File: src/rtl/imem_loader.sv
// imem_loader: boot-time program loader placed in front of the RISC-V core.
// Packs a little-endian byte stream into 32-bit words, writes them to
// instruction memory starting at word 0, and holds the core in reset until
// a complete, in-capacity load has finished.
//
// Ports:
//   clk, rst_n          system clock, async active-low reset
//   start               one-cycle load request (IDLE/DONE only)
//   byte_valid/data/last  incoming byte stream; byte_ready is the handshake
//   imem_we/addr/wdata  registered instruction-memory write port
//   cpu_rst_n           core reset, released only after a clean load
//   done, error         load finished / stream overflowed memory
//   words_loaded        words written by the most recent load
//
// state | meaning
// IDLE  | after reset, waiting for start
// LOAD  | accepting bytes and writing packed words
// DRAIN | memory full, discarding bytes until byte_last
// DONE  | load finished; core released if no error
module imem_loader #(
  parameter int ADDR_W = 10
) (
  input  logic              clk,
  input  logic              rst_n,
  input  logic              start,
  input  logic              byte_valid,
  input  logic [7:0]        byte_data,
  input  logic              byte_last,
  output logic              byte_ready,
  output logic              imem_we,
  output logic [ADDR_W-1:0] imem_addr,
  output logic [31:0]       imem_wdata,
  output logic              cpu_rst_n,
  output logic              done,
  output logic              error,
  output logic [ADDR_W:0]   words_loaded
);

  typedef enum logic [1:0] {IDLE, LOAD, DRAIN, DONE} state_t;

  state_t          state, state_next;
  logic [ADDR_W:0] ptr;
  logic [1:0]      lane;
  logic [23:0]     pack;
  logic            accept;
  logic            full;
  logic            wr;
  logic            err_set;
  logic            clear;
  logic [31:0]     word;

  assign byte_ready = (state == LOAD) || (state == DRAIN);
  assign accept     = byte_valid && byte_ready;
  // Pointer never wraps, so its top bit alone marks a full memory.
  assign full       = ptr[ADDR_W];

  // Upper lanes of pack are always zero ahead of the current lane because
  // pack is cleared on every word write, which gives zero-fill for free.
  always_comb begin
    word = {8'h00, pack};
    case (lane)
      2'd0: word[7:0]   = byte_data;
      2'd1: word[15:8]  = byte_data;
      2'd2: word[23:16] = byte_data;
      default: word[31:24] = byte_data;
    endcase
  end

  always_ff @(posedge clk or negedge rst_n) begin
    if (!rst_n) state <= IDLE;
    else        state <= state_next;
  end

  always_comb begin
    state_next = state;
    wr         = 1'b0;
    err_set    = 1'b0;
    clear      = 1'b0;
    case (state)
      IDLE: begin
        if (start) begin
          state_next = LOAD;
          clear      = 1'b1;
        end
      end
      LOAD: begin
        if (accept) begin
          if (full) begin
            err_set    = 1'b1;
            state_next = byte_last ? DONE : DRAIN;
          end else begin
            wr = (lane == 2'd3) || byte_last;
            if (byte_last) state_next = DONE;
          end
        end
      end
      DRAIN: begin
        if (accept && byte_last) state_next = DONE;
      end
      DONE: begin
        if (start) begin
          state_next = LOAD;
          clear      = 1'b1;
        end
      end
      default: state_next = IDLE;
    endcase
  end

  always_ff @(posedge clk or negedge rst_n) begin
    if (!rst_n) begin
      ptr          <= '0;
      lane         <= 2'd0;
      pack         <= 24'h0;
      imem_we      <= 1'b0;
      imem_addr    <= '0;
      imem_wdata   <= 32'h0;
      error        <= 1'b0;
      done         <= 1'b0;
      cpu_rst_n    <= 1'b0;
      words_loaded <= '0;
    end else begin
      imem_we <= wr;
      if (clear) begin
        ptr   <= '0;
        lane  <= 2'd0;
        pack  <= 24'h0;
        error <= 1'b0;
      end else if (state == LOAD && accept && !full) begin
        lane <= lane + 2'd1;
        if (wr) begin
          imem_addr  <= ptr[ADDR_W-1:0];
          imem_wdata <= word;
          ptr        <= ptr + 1'b1;
          pack       <= 24'h0;
        end else begin
          pack <= word[23:0];
        end
      end
      if (err_set) error <= 1'b1;
      // Status lags the DONE entry by one edge so the final write always
      // lands before the core is let out of reset.
      if (state == DONE && !start) begin
        done         <= 1'b1;
        cpu_rst_n    <= ~error;
        words_loaded <= ptr;
      end else begin
        done      <= 1'b0;
        cpu_rst_n <= 1'b0;
      end
    end
  end

endmodule

File: config.mk
export PLATFORM = asap7
export DESIGN_NAME = imem_loader
export DESIGN_NICKNAME = d
export VERILOG_FILES = /design/src/rtl/imem_loader.sv
export SDC_FILE = /design/constraint.sdc
export NUM_CORES = 1
export LEC_CHECK = 0
export BUFFER_PORTS_ARGS = -buffer_cell BUFx4_ASAP7_75t_R
export CAP_MARGIN = 20
export CORE_MARGIN = 2
export CORE_UTILIZATION = 60
export CORNER = BC
export DETAILED_ROUTE_END_ITERATION = 7
export PLACE_DENSITY = 0.84
export SETUP_SLACK_MARGIN = 2.0
export SYNTH_ARGS = -nofsm -noshare
export SYNTH_HDL_FRONTEND = slang
export SYNTH_SLANG_ARGS = --single-unit
File: constraint.sdc
# times in ps, capacitances in fF
create_clock -name clk -period 600 [get_ports clk]
set_input_delay 90 -clock clk [delete_from_list [all_inputs] [get_ports clk]]
set_output_delay 90 -clock clk [all_outputs]
set_load 2 [all_outputs]
After elaboration in Yosys (flattened, before gate mapping)
Index checks and enable logic that the tools add are counted.
{ "totals": {"ff_bits": 96, "inputBits": 13, "elab_cells": 75} }
{ "classes": {"n_addsub": 2, "eq_ne": 10, "n_mux": 31, "bitwise": 2, "reduce_logical": 19} }
{ "op_table": {"columns": ["op", "n"], "rows": [
  ["24-bit two-way mux", 3],
  ["11-bit two-way mux", 3],
  ["8-bit two-way mux", 4],
  ["2-bit two-way mux", 7],
  ["1-bit two-way mux", 13],
  ["11-bit by 1-bit adder with 11-bit output, second input constant", 1],
  ["2-bit == test, second input constant", 4],
  ["2-bit one-hot mux with 3 select lines", 1],
  ["2-bit nonzero test", 3],
  ["1-bit logical AND", 5],
  ["2-bit by 1-bit == test with 1-bit output, second input constant", 2],
  ["2-bit zero test", 2],
  ["2-bit by 1-bit inequality test with 1-bit output, second input constant", 2],
  ["4-bit AND reduction", 1],
  ["3-bit inequality test, second input constant", 1],
  ["3-bit AND reduction", 1],
  ["3-bit OR reduction", 1],
  ["2-bit by 1-bit adder with 2-bit output, second input constant", 1],
  ["1-bit zero test", 2],
  ["1-bit logical OR", 2],
  ["2-bit inequality test, second input constant", 1],
  ["1-bit NOT", 2],
  ["2-bit AND reduction", 1],
  ["2-bit OR reduction", 1]
]} }

Logic depth before layout (Yosys ltp)
Gate-level depths: netlist of run 1.
{ "logic_depth": {"ltp_word": 8, "ltp_mapped": 9} }

Least setup slack after synthesis of run 1
OpenSTA, ideal clock, no wires.
{ "synth_path": {"kind": "input -> register", "from": "input byte_valid", "to": "register ptr[8]", "setup_time_ps": 14.6, "arrival_time_ps": 223.4, "setup_slack_ps": 362.0, "path_stages": 6, "cell_sequence": "INVx1 > OR4x1 > BUFx6f > OR5x1 > XOR2x2 > AND2x2"} }
{ "synth_via": {"elab_chain_cells": 5} }
{ "synth_lines": {"columns": ["item", "line_no", "source"], "rows": [
  ["start, declared", "26", "input logic byte_valid,"],
  ["1-bit logical AND *", "53", "assign accept = byte_valid && byte_ready;"],
  ["1-bit two-way mux or 1-bit logical AND (tied branches)", "87, 129", null],
  ["1-bit two-way mux or 1-bit logical AND (tied branches)", "79, 129", null],
  ["2-bit nonzero test (no line)", null, null],
  ["2-bit AND reduction (no line) *", null, null],
  ["end signal, assigned", "134", "ptr <= ptr + 1'b1;"],
  ["end, declared", "42", "logic [ADDR_W:0] ptr;"]
]} }
Every way passes the cells marked *; elsewhere a longest branch is shown, timed or not.
A chain may end at the register's enable or synchronous reset.

Worst setup path in the final report of run 1
{ "layout_path": {"from": "register ptr[10]", "to": "register imem_wdata[3]"} }
{ "layout_via": {"elab_chain_cells": 4} }
{ "layout_lines": {"columns": ["item", "line_no", "source"], "rows": [
  ["1-bit two-way mux", "88", "if (full) begin"],
  ["1-bit two-way mux", "87", "if (accept) begin"],
  ["1-bit two-way mux", "79", "case (state)"],
  ["3-bit AND reduction (no line) *", null, null],
  ["end signal, assigned", "133", "imem_wdata <= word;"],
  ["end, declared", "32", "output logic [31:0] imem_wdata,"]
]} }
Marks and branches as above.

==> reports/qor.csv, run 1 <==
metric;value;unit
Skew-Pair Late Insertion Delay;51;ps
floorplan die area;208.5;sq um
final period demand of the worst path;320.5;ps
x dimension of the die;14.44;um
number of core rows;38;
area of the multi-input gates;22.22;sq um
beginning of the worst hold path;imem_wdata[10];
dpl cells;642;
number of diodes added for antenna fixing;0;
post-route setup TNS;0;ps
global route overflow;0;
final estimated routing congestion in global placement;0.5680;
mean post-synth cell area;0.1514;sq um
f_max;3.121;GHz
RR Endpoint;imem_wdata[3];
Yosys reg bits;96;
deepest level of the CTS H-tree;3;
number of placed I/O pins;71;
max_cap viols;0;
highest fanout seen on the critical path;45;
Top Family by Delay on Critical Path;simple AND/OR/NAND/NOR gates;
result of the run;completed;
post-detailed-route DRC marker count;0;
filler cell count in the final layout;548;
number of buffers inserted by post-CTS setup repair;0;
kind of launch point of the worst setup path;register;
highest routed metal layer;M5;
pin count of the biggest net entering global routing;97;
final hold violations;0;
share of the synthesized area in the top cell type;0.5564;
final routed wire length divided by cell count;1.856;um
worst clock skew;5.187;ps
number of buffers added by the clock tree synthesis step;9;
drt via density;6.681;
GRT Overall Usage;0.07199;
path class of the lowest-slack min-delay path;register to register;
count of buffering cells on the critical path with inverters included;2;
top post-synthesis cells by area;DFFASRHQNx1_ASAP7_75t_R 56%, NAND2x1_ASAP7_75t_R 6.6%, INVx1_ASAP7_75t_R 6.0%;
total number of nets in the final design;590;
Bufs on Longest Clock Path;2;
Initial Utilization;0.6149;
share of cells above drive strength 1;0.2715;
Yosys warning total;1;
minimum setup slack among reg-to-reg paths;280;ps
tightest slew margin relative to the limit;0.2324;
first-pass GRT wire length;1989;um
total wire length after detailed routing;1221;um
placement-stage worst setup slack;250.9;ps
via total after detailed routing;4396;
placeable core region;106.4;sq um
worst-case hold slack;39.95;ps
IR drop worst, VDD;4.755;mV
Worst Setup Path Type;register to register;
vias in the first global route;3871;
DR WL M3;579;um
Final Worst Setup Slack;279.5;ps
unique cell type count in the Yosys netlist;29;
remaining antenna violation count;0;
slowest stage delay, CP;71;ps
Critical-path top delay cell;OR2x2_ASAP7_75t_R;
Mapped Cells;432;
worst-case hold path end point;imem_wdata[10];
cell type with the largest total area after synthesis;DFFASRHQNx1_ASAP7_75t_R;
crit path cell chain;INVx1 -> OR4x1 -> OR2x2 -> INVx5 -> OA211x2 -> AOI21x1;
count of port buffers added during placement;70;
setup repair after global routing missed its margin;false;
number of sinks on the clock net;96;
wire length on M4;153;um
sequential share of the synthesized area;0.5564;
number of optimization iterations in the first detailed-route pass;4;
iteration-0 DRC count of the detailed router;181;
r2r startpoint;ptr[10];
CP required;637;ps
pin slew with the least headroom to its limit;245.6;ps
nature of the critical path endpoint;register;
clock-pin transition on the worst setup and hold timing paths;31;ps
Final Instance Count excl. Fillers;658;
Final Max Slew Viols;0;
share of the cycle needed by the critical path after routing;0.5341;
leakage power;34.37;nW
HPWL reported at the end of detailed placement;859;um
post-synthesis instance area;65.41;sq um
final-report setup violation count;0;
clock tree from TritonCTS;done;
power density normalized to cell area;11050;nW/um^2
height of the die;14.44;um
M2 Wirelength;444;um
cell depth of the worst hold path;1;
number of cells traversed by the worst register-to-register path;6;
Resized Gates After CTS;0;
library cell used as clock root buffer;BUFx2_ASAP7_75t_R;
layout overhead on the synthesized area;18.93;%
hold-fix buffer count after cts;0;
sequential standard cell area;36.39;sq um
data arrival time of the critical path;357;ps
-- cell usage in the layout, fill, tap and decap left out, types with 4 or more instances in the layout --
| master | synthesis | routed |
|---|---|---|
| XOR2x2_ASAP7_75t_R | 4 | 4 |
| BUFx4_ASAP7_75t_R | 0 | 70 |
| TIEHIx1_ASAP7_75t_R | 1 | 96 |
| AO32x1_ASAP7_75t_R | 25 | 25 |
| AND2x2_ASAP7_75t_R | 9 | 9 |
| DFFASRHQNx1_ASAP7_75t_R | 96 | 96 |
| AO21x1_ASAP7_75t_R | 9 | 9 |
| AOI21x1_ASAP7_75t_R | 24 | 24 |
| AO22x1_ASAP7_75t_R | 8 | 8 |
| INVx1_ASAP7_75t_R | 90 | 90 |
| OA21x2_ASAP7_75t_R | 25 | 25 |
| OR2x2_ASAP7_75t_R | 4 | 4 |
| OR4x1_ASAP7_75t_R | 5 | 5 |
| AND3x1_ASAP7_75t_R | 7 | 7 |
| OA211x2_ASAP7_75t_R | 25 | 25 |
| BUFx2_ASAP7_75t_R | 23 | 12 |
| OR3x1_ASAP7_75t_R | 5 | 5 |
| NAND2x1_ASAP7_75t_R | 49 | 49 |
-- layer usage --
metal,up-vias,track usage
M7,-,0
M6,0,0
M5,0,0.02178
M4,51,0.02988
M3,356,0.1325
M2,2385,0.1717
M1,1604,-
-- worst max path at each step --
stage | startpoint | to | cells past startpoint
2_1_floorplan | byte_valid | ptr[8] | 6
3_3_place_gp | byte_valid | imem_wdata[10] | 7
3_5_place_dp | byte_valid | imem_wdata[9] | 7
4_1_cts | ptr[10] | imem_wdata[9] | 6
5_1_grt | ptr[10] | imem_wdata[3] | 6
6_report | ptr[10] | imem_wdata[3] | 6
-- area by class of cell --
cell class | count | share of cell area
Clock buffer | 15 | 0.01799
Clock inverter | 1 | 0.001312
Inverter | 92 | 0.05286
Multi-Input combinational cell | 212 | 0.2857
Sequential cell | 96 | 0.4679
Tap cell | 76 | 0.02849
Tie cell | 96 | 0.05398
Timing Repair Buffer | 70 | 0.09185
-- where the power goes --
group / total, W / switching [W] / internal (W)
registers: 0.000367 / 0.0000529 / 0.000315
logic: 0.000364 / 0.000176 / 0.000188
clock network: 0.000128 / 0.0000773 / 0.0000504
total: 0.000859 / 0.000307 / 0.000553
-- cell usage after synthesis, drive strengths merged --
library cell  instances
OR2                   4
DFFASRHQN            96
NOR2                  3
TIEHI                 1
XNOR2                 2
AND2                 10
AO32                 25
AOI21                24
AO21                  9
AOI22                 1
OR4                   5
AND3                  7
INV                  92
OA211                25
NAND2                49
AO22                  8
OR5                   2
BUF                  31
OA21                 25
OAI21                 3
OR3                   5
AND5                  1
XOR2                  4
-- cells by family (layout without fill, tap and decap cells) --
kind of cell,after synthesis,after routing,synth area share
AOI/OAI and AO/OA,120,120,0.2066
xor gates and xnor gates,6,6,0.01471
buffers and inverters,123,178,0.1032
DFF,96,96,0.5564
other,1,96,0.0006687
and+or+nand+nor,86,86,0.1184
-- metrics by stage --
stage	power [W]	cell area, sq um	utilization
6_report	0.0008595	77.78	0.7312
5_1_grt	0.0008924	77.78	0.7312
4_1_cts	0.0008638	77.78	0.7312
3_5_place_dp	0.0007418	76.28	0.7171
3_3_place_gp	0.0007358	76.28	0.7171
2_1_floorplan	0.0006037	69.56	-
-- worst register-to-register path: cells and delay by family (launching register included) --
kind	cells	stage delay, ps
and+or+nand+nor	2	104
DFF	1	59
buffers and inverters	2	60
AOI/OAI and AO/OA	2	84
-- state kept, by name, summed over array words and instances (netlist names), 2 cells and up --
name,cells
pack,24
imem_wdata,32
words_loaded,11
state,2
ptr,11
lane,2
imem_addr,10
(Power assumes the default switching activity.)
==> run 2, diff against run 1 <==
--- a/config.mk
+++ b/config.mk
@@ -5,13 +5,14 @@
 export SDC_FILE = /design/constraint.sdc
 export NUM_CORES = 1
 export LEC_CHECK = 0
+export ABC_AREA = 1
 export BUFFER_PORTS_ARGS = -buffer_cell BUFx4_ASAP7_75t_R
 export CAP_MARGIN = 20
 export CORE_MARGIN = 2
-export CORE_UTILIZATION = 60
+export CORE_UTILIZATION = 58
 export CORNER = BC
 export DETAILED_ROUTE_END_ITERATION = 7
-export PLACE_DENSITY = 0.84
+export PLACE_DENSITY = 0.81
 export SETUP_SLACK_MARGIN = 2.0
 export SYNTH_ARGS = -nofsm -noshare
 export SYNTH_HDL_FRONTEND = slang
==> constraint.sdc (replaced) <==
# times in ps, capacitances in fF
create_clock -name clk -period 306 [get_ports clk]
set_input_delay 45.9 -clock clk [delete_from_list [all_inputs] [get_ports clk]]
set_output_delay 45.9 -clock clk [all_outputs]
set_load 2 [all_outputs]
==> run 2 against run 1 <==
Effect of this change: flip-flop and latch count unchanged; first-iteration DRC count is 52% lower; non-clock buffer count increased by 5; wire length increased by 8.0%; sequential share of layout area is 3.9 points lower; maximum frequency grew 31%; synthesized cell count grew 12%; design area is 9.0% higher; global-route usage fell by 0.17 points; via count is 5.4% higher; utilization fell by 1.8 points; die area up 9.6%; largest power group is now combinational cells.
==> reports/qor.csv, run 2 <==
metric;value;unit
result of the run;completed;
number of optimization iterations in the first detailed-route pass;3;
share of the synthesized area in the top cell type;0.5077;
max_cap viols;0;
share of cells above drive strength 1;0.1705;
slowest stage delay, CP;71;ps
setup repair after global routing missed its margin;false;
unique cell type count in the Yosys netlist;31;
layout overhead on the synthesized area;18.33;%
crit path cell chain;XNOR2x1 -> NAND2x2 -> NAND2x2 -> BUFx6f -> NAND2x1 -> OAI22x1;
clock-pin transition on the worst setup and hold timing paths;20;ps
post-route setup TNS;0;ps
register with the most flip-flops;imem_wdata;
first-pass GRT wire length;2130;um
leading cell types in the layout, fill and taps excluded;96 x DFFASRHQNx1_ASAP7_75t_R, 96 x TIEHIx1_ASAP7_75t_R, 81 x INVx1_ASAP7_75t_R, 79 x BUFx4_ASAP7_75t_R, 70 x AO21x1_ASAP7_75t_R;
drt via density;6.390;
largest registers;imem_wdata (32), pack (24);
data arrival time of the critical path;278;ps
Resized Gates After CTS;0;
GRT Overall Usage;0.07025;
Final Worst Setup Slack;61.65;ps
Main synth FF type;DFFASRHQNx1_ASAP7_75t_R;
placement-stage worst setup slack;73.88;ps
global route overflow;0;
f_max;4.093;GHz
Worst Setup Path Type;register to register;
top post-synthesis cells by area;DFFASRHQNx1_ASAP7_75t_R 51%, AO21x1_ASAP7_75t_R 8.5%, NOR2x1_ASAP7_75t_R 7.8%;
Skew-Pair Late Insertion Delay;49;ps
path class of the lowest-slack min-delay path;primary input to async pin;
share of the cycle needed by the critical path after routing;0.7985;
total wire length after detailed routing;1319;um
Initial Utilization;0.6024;
final estimated routing congestion in global placement;0.5389;
Yosys warning total;1;
hold-fix buffer count after cts;0;
commonest cells in the netlist;96 x DFFASRHQNx1_ASAP7_75t_R, 81 x INVx1_ASAP7_75t_R, 70 x AO21x1_ASAP7_75t_R;
number of buffers inserted by post-CTS setup repair;0;
number of sinks on the clock net;96;
power density normalized to cell area;24930;nW/um^2
count of buffering cells on the critical path with inverters included;1;
most common cell in the synthesized netlist;DFFASRHQNx1_ASAP7_75t_R;
final-report setup violation count;0;
kind of launch point of the worst setup path;register;
tightest slew margin relative to the limit;0.1519;
height of the die;15.12;um
mean post-synth cell area;0.1481;sq um
worst clock skew;3.962;ps
placeable core region;119.0;sq um
Critical-path top delay cell;DFFASRHQNx1_ASAP7_75t_R;
vias in the first global route;4326;
worst-case hold slack;6.713;ps
number of core rows;40;
final routed wire length divided by cell count;1.819;um
cell type with the largest total area after synthesis;DFFASRHQNx1_ASAP7_75t_R;
leakage power;37.49;nW
floorplan die area;228.5;sq um
count of port buffers added during placement;70;
pin count of the biggest net entering global routing;97;
highest fanout seen on the critical path;48;
number of buffers added by the clock tree synthesis step;9;
post-synthesis instance area;71.68;sq um
final period demand of the worst path;244.3;ps
iteration-0 DRC count of the detailed router;86;
number of placed I/O pins;71;
library cell used as clock root buffer;BUFx4_ASAP7_75t_R;
CP required;339;ps
share of synthesized registers carrying an async set or reset;1.000;
Yosys reg bits;96;
remaining antenna violation count;0;
Bufs on Longest Clock Path;2;
cell seen most often among critical-path stages;NAND2x2_ASAP7_75t_R;
max reg flops;32;
total number of nets in the final design;653;
Top Family by Delay on Critical Path;flip-flops;
pin slew with the least headroom to its limit;271.4;ps
final hold violations;0;
clock tree from TritonCTS;done;
IR drop worst, VDD;9.466;mV
deepest level of the CTS H-tree;3;
post-detailed-route DRC marker count;0;
x dimension of the die;15.12;um
sequential share of the synthesized area;0.5077;
number of diodes added for antenna fixing;0;
nature of the critical path endpoint;register;
via total after detailed routing;4633;
Final Max Slew Viols;0;
Mapped Cells;484;
HPWL reported at the end of detailed placement;965.1;um
[run 2: final cells by class]
type | count | area (sq um)
Timing Repair Buffer | 75 | 7.757
Inverter | 84 | 3.762
Sequential cell | 96 | 36.39
Tap cell | 80 | 2.333
Clock buffer | 15 | 1.779
Multi-Input combinational cell | 278 | 28.50
Clock inverter | 1 | 0.08748
Fill cell | 636 | 34.16
Tie cell | 96 | 4.199
[run 2: path summary, 6_finish.rpt]
path | slack, ps | cells after the start | start | end
max | 62 | 6 | state[1] | pack[16]
min | 7 | 1 | rst_n | done
max reg2reg | 62 | 6 | state[1] | pack[16]
min reg2reg | 39 | 1 | imem_wdata[24] | imem_wdata[24]
max in group asynchronous | 211 | 1 | rst_n | state[1]
min in group clk | 19 | 3 | byte_last | state[0]
[run 2: metal layers]
metal,vias to the layer above,routed length [um],GRT usage,share of wire
M7,-,0,0,0
M6,0,0,0,0
M5,0,30,0.01562,0.023
M4,48,137,0.02471,0.10
M3,293,658,0.1388,0.50
M2,2541,493,0.1642,0.37
M1,1751,-,-,-
[run 2: kinds of logic (layout without fill, tap and decap cells)]
group | count (synthesis) | in the layout | share of synthesized area
and+or+nand+nor | 136 | 136 | 0.1798
other | 1 | 96 | 0.0006103
xor gates and xnor gates | 4 | 4 | 0.009154
buffers and inverters | 109 | 175 | 0.09398
DFF | 96 | 96 | 0.5077
AOI/OAI and AO/OA | 138 | 138 | 0.2087
[run 2: worst reg2reg max path, delay by kind of cell, from the launching register on]
| family | cells | stage delay, ps |
|---|---|---|
| DFF | 1 | 71 |
| xor gates and xnor gates | 1 | 28 |
| AOI/OAI and AO/OA | 1 | 13 |
| and+or+nand+nor | 3 | 88 |
| buffers and inverters | 1 | 31 |
[run 2: through the flow]
step                      power, W  cell area, sq um  instances  utilization
after floorplan           0.001653             75.83        579            -
after global placement    0.001818             82.95        709       0.6972
after detailed placement  0.001832             82.95        709       0.6972
after CTS                 0.002123             84.81        725       0.7129
after global routing      0.002190             84.81        725       0.7129
final                     0.002114             84.81        725       0.7129
[run 2: report_power, final]
part           switching [W]  internal (W)  leakage (nW)  total (W)
clock               0.000152      0.000143          1.49   0.000295
sequential          0.000139      0.000606          10.1   0.000745
combinational       0.000616      0.000458          25.9    0.00107
total               0.000906       0.00121          37.5    0.00211
==> run 3, diff against run 2 <==
--- a/config.mk
+++ b/config.mk
@@ -5,14 +5,14 @@
 export SDC_FILE = /design/constraint.sdc
 export NUM_CORES = 1
 export LEC_CHECK = 0
-export ABC_AREA = 1
+export ABC_AREA = 0
 export BUFFER_PORTS_ARGS = -buffer_cell BUFx4_ASAP7_75t_R
 export CAP_MARGIN = 20
 export CORE_MARGIN = 2
 export CORE_UTILIZATION = 58
 export CORNER = BC
 export DETAILED_ROUTE_END_ITERATION = 7
-export PLACE_DENSITY = 0.81
+export PLACE_DENSITY = 0.82
 export SETUP_SLACK_MARGIN = 2.0
 export SYNTH_ARGS = -nofsm -noshare
 export SYNTH_HDL_FRONTEND = slang
==> constraint.sdc (replaced) <==
# times in ps, capacitances in fF
create_clock -name clk -period 240 [get_ports clk]
set_input_delay 36 -clock clk [delete_from_list [all_inputs] [get_ports clk]]
set_output_delay 36 -clock clk [all_outputs]
set_load 2 [all_outputs]
==> run 3 against run 2 <==
Effect of this change: count of clock-buffer cells in the layout unchanged; register-to-register slack got worse by 48 ps; sequential power up 22%; design area shrank 6.7%; maximum frequency grew 8.2%; sequential share of layout area grew 3.1 points; global-route usage is essentially flat; largest cell class unchanged; largest power group unchanged.
==> reports/qor.csv, run 3 (same netlist as run 1, synthesis figures left out) <==
metric;value;unit
result of the run;completed;
path class of the lowest-slack min-delay path;primary input to register;
placeable core region;108.0;sq um
f_max;4.427;GHz
leading cell types in the layout, fill and taps excluded;96 x DFFASRHQNx1_ASAP7_75t_R, 96 x TIEHIx1_ASAP7_75t_R, 90 x INVx1_ASAP7_75t_R, 70 x BUFx4_ASAP7_75t_R, 49 x NAND2x1_ASAP7_75t_R;
clock-pin transition on the worst setup and hold timing paths;29;ps
area of the multi-input gates;22.22;sq um
tightest slew margin relative to the limit;0.4128;
beginning of the worst hold path;byte_valid;
Resized Gates After CTS;0;
deepest level of the CTS H-tree;3;
Final Instance Count excl. Fillers;672;
kind of launch point of the worst setup path;register;
count of buffering cells on the critical path with inverters included;1;
final-report setup violation count;0;
setup repair after global routing missed its margin;false;
library cell used as clock root buffer;BUFx2_ASAP7_75t_R;
vias in the first global route;3858;
Bufs on Longest Clock Path;2;
max_cap viols;0;
highest fanout seen on the critical path;45;
via total after detailed routing;4346;
GRT Overall Usage;0.06979;
count of port buffers added during placement;70;
dpl cells;654;
final estimated routing congestion in global placement;0.5775;
layout overhead on the synthesized area;21.00;%
pin slew with the least headroom to its limit;187.9;ps
total number of nets in the final design;604;
register with the most flip-flops;imem_wdata;
minimum setup slack among reg-to-reg paths;14;ps
number of core rows;38;
IR drop worst, VDD;11.19;mV
number of buffers added by the clock tree synthesis step;9;
height of the die;14.62;um
data arrival time of the critical path;262;ps
final hold violations;0;
sequential standard cell area;36.39;sq um
Setup crit start;state[0];
largest registers;imem_wdata (32), pack (24);
Worst Setup Path Type;register to register;
final period demand of the worst path;225.9;ps
leakage power;35.97;nW
drt via density;6.467;
max reg flops;32;
number of placed I/O pins;71;
nature of the critical path endpoint;register;
x dimension of the die;14.62;um
Skew-Pair Late Insertion Delay;49;ps
Critical-path top delay cell;DFFASRHQNx1_ASAP7_75t_R;
remaining antenna violation count;0;
CP required;276;ps
first-pass GRT wire length;1953;um
iteration-0 DRC count of the detailed router;196;
Initial Utilization;0.6054;
post-detailed-route DRC marker count;0;
HPWL reported at the end of detailed placement;876.3;um
share of cells above drive strength 1;0.2886;
worst clock skew;4.892;ps
clock tree from TritonCTS;done;
final routed wire length divided by cell count;1.792;um
number of diodes added for antenna fixing;0;
Final Max Slew Viols;0;
Top Family by Delay on Critical Path;simple AND/OR/NAND/NOR gates;
global route overflow;0;
r2r startpoint;state[0];
pin count of the biggest net entering global routing;97;
total wire length after detailed routing;1204;um
slowest stage delay, CP;63;ps
filler cell count in the final layout;535;
post-route setup TNS;0;ps
crit path cell chain;OR4x1 -> OR2x2 -> INVx5 -> AND2x4 -> OA21x2;
share of the cycle needed by the critical path after routing;0.9411;
power density normalized to cell area;27500;nW/um^2
number of optimization iterations in the first detailed-route pass;3;
floorplan die area;213.7;sq um
number of sinks on the clock net;96;
run 3: changes by cell type in the layout (fill, tap and decap cells not counted), moves of 11 or more:
cell                 change
OA21x2_ASAP7_75t_R      +23
AOI21x1_ASAP7_75t_R     +19
OAI21x1_ASAP7_75t_R     -25
BUFx3_ASAP7_75t_R       +11
OAI22x1_ASAP7_75t_R     -32
AO32x1_ASAP7_75t_R      +24
AO21x1_ASAP7_75t_R      -61
NOR2x1_ASAP7_75t_R      -61
OA211x2_ASAP7_75t_R     +25
run 3: per-stage QoR:
| stage | setup WS, ps | util | power [W] | hold slack, ps | area [sq um] |
|---|---|---|---|---|---|
| finish | 14.13 | 0.7325 | 0.002176 | 6.677 | 79.14 |
| CTS | 11.21 | 0.7317 | 0.002190 | 4.805 | 79.05 |
| detailed placement | 16.59 | 0.7158 | 0.001864 | 39.59 | 77.33 |
| floorplan | 33.72 | - | 0.001509 | 19.10 | 69.56 |
| global placement | 20.82 | 0.7158 | 0.001850 | 39.23 | 77.33 |
| global route | 6.860 | 0.7325 | 0.002260 | 1.779 | 79.14 |
run 3: path summary, 6_finish.rpt:
check,to,cells after the start
max in group asynchronous,pack[13],1
min reg2reg,imem_addr[0],1
min in group asynchronous,words_loaded[9],1
max,ptr[0],5
max reg2reg,ptr[0],5
min,state[1],2
run 3: area by class of cell:
cell class / instances / share of cell area
Tie cell: 96 / 0.05306
Tap cell: 76 / 0.02800
Sequential cell: 96 / 0.4598
Clock inverter: 1 / 0.001105
Inverter: 92 / 0.05195
Clock buffer: 15 / 0.01971
Timing Repair Buffer: 84 / 0.1056
Multi-Input combinational cell: 212 / 0.2808
run 3: metal layers:
layer  global-route usage  up-vias  routed length [um]
M1                      -     1632                   -
M2                 0.1620     2380                 433
M3                 0.1298      282                 577
M4                0.03151       52                 152
M5                0.02130        0                  40
M6                      0        0                   0
M7                      0        -                   0
run 3: what timing repair did:
item	4_1_cts	5_1_grt
setup buffers	0	1
hold buffers	1	0
endpoints found under the setup margin	0	1
hold endpoints to repair	1	0
run 3: worst reg2reg max path: cells and delay by family, from the launching register on:
kind                   cells  stage delay [ps]
and+or+nand+nor            3              114
DFF                        1               63
AOI/OAI and AO/OA          1               15
buffers and inverters      1               21
run 3: where the power goes:
group	switching (W)	internal [W]	total, W
Clock	0.000188	0.000148	0.000336
Combinational	0.000452	0.000477	0.000930
Sequential	0.000125	0.000786	0.000911
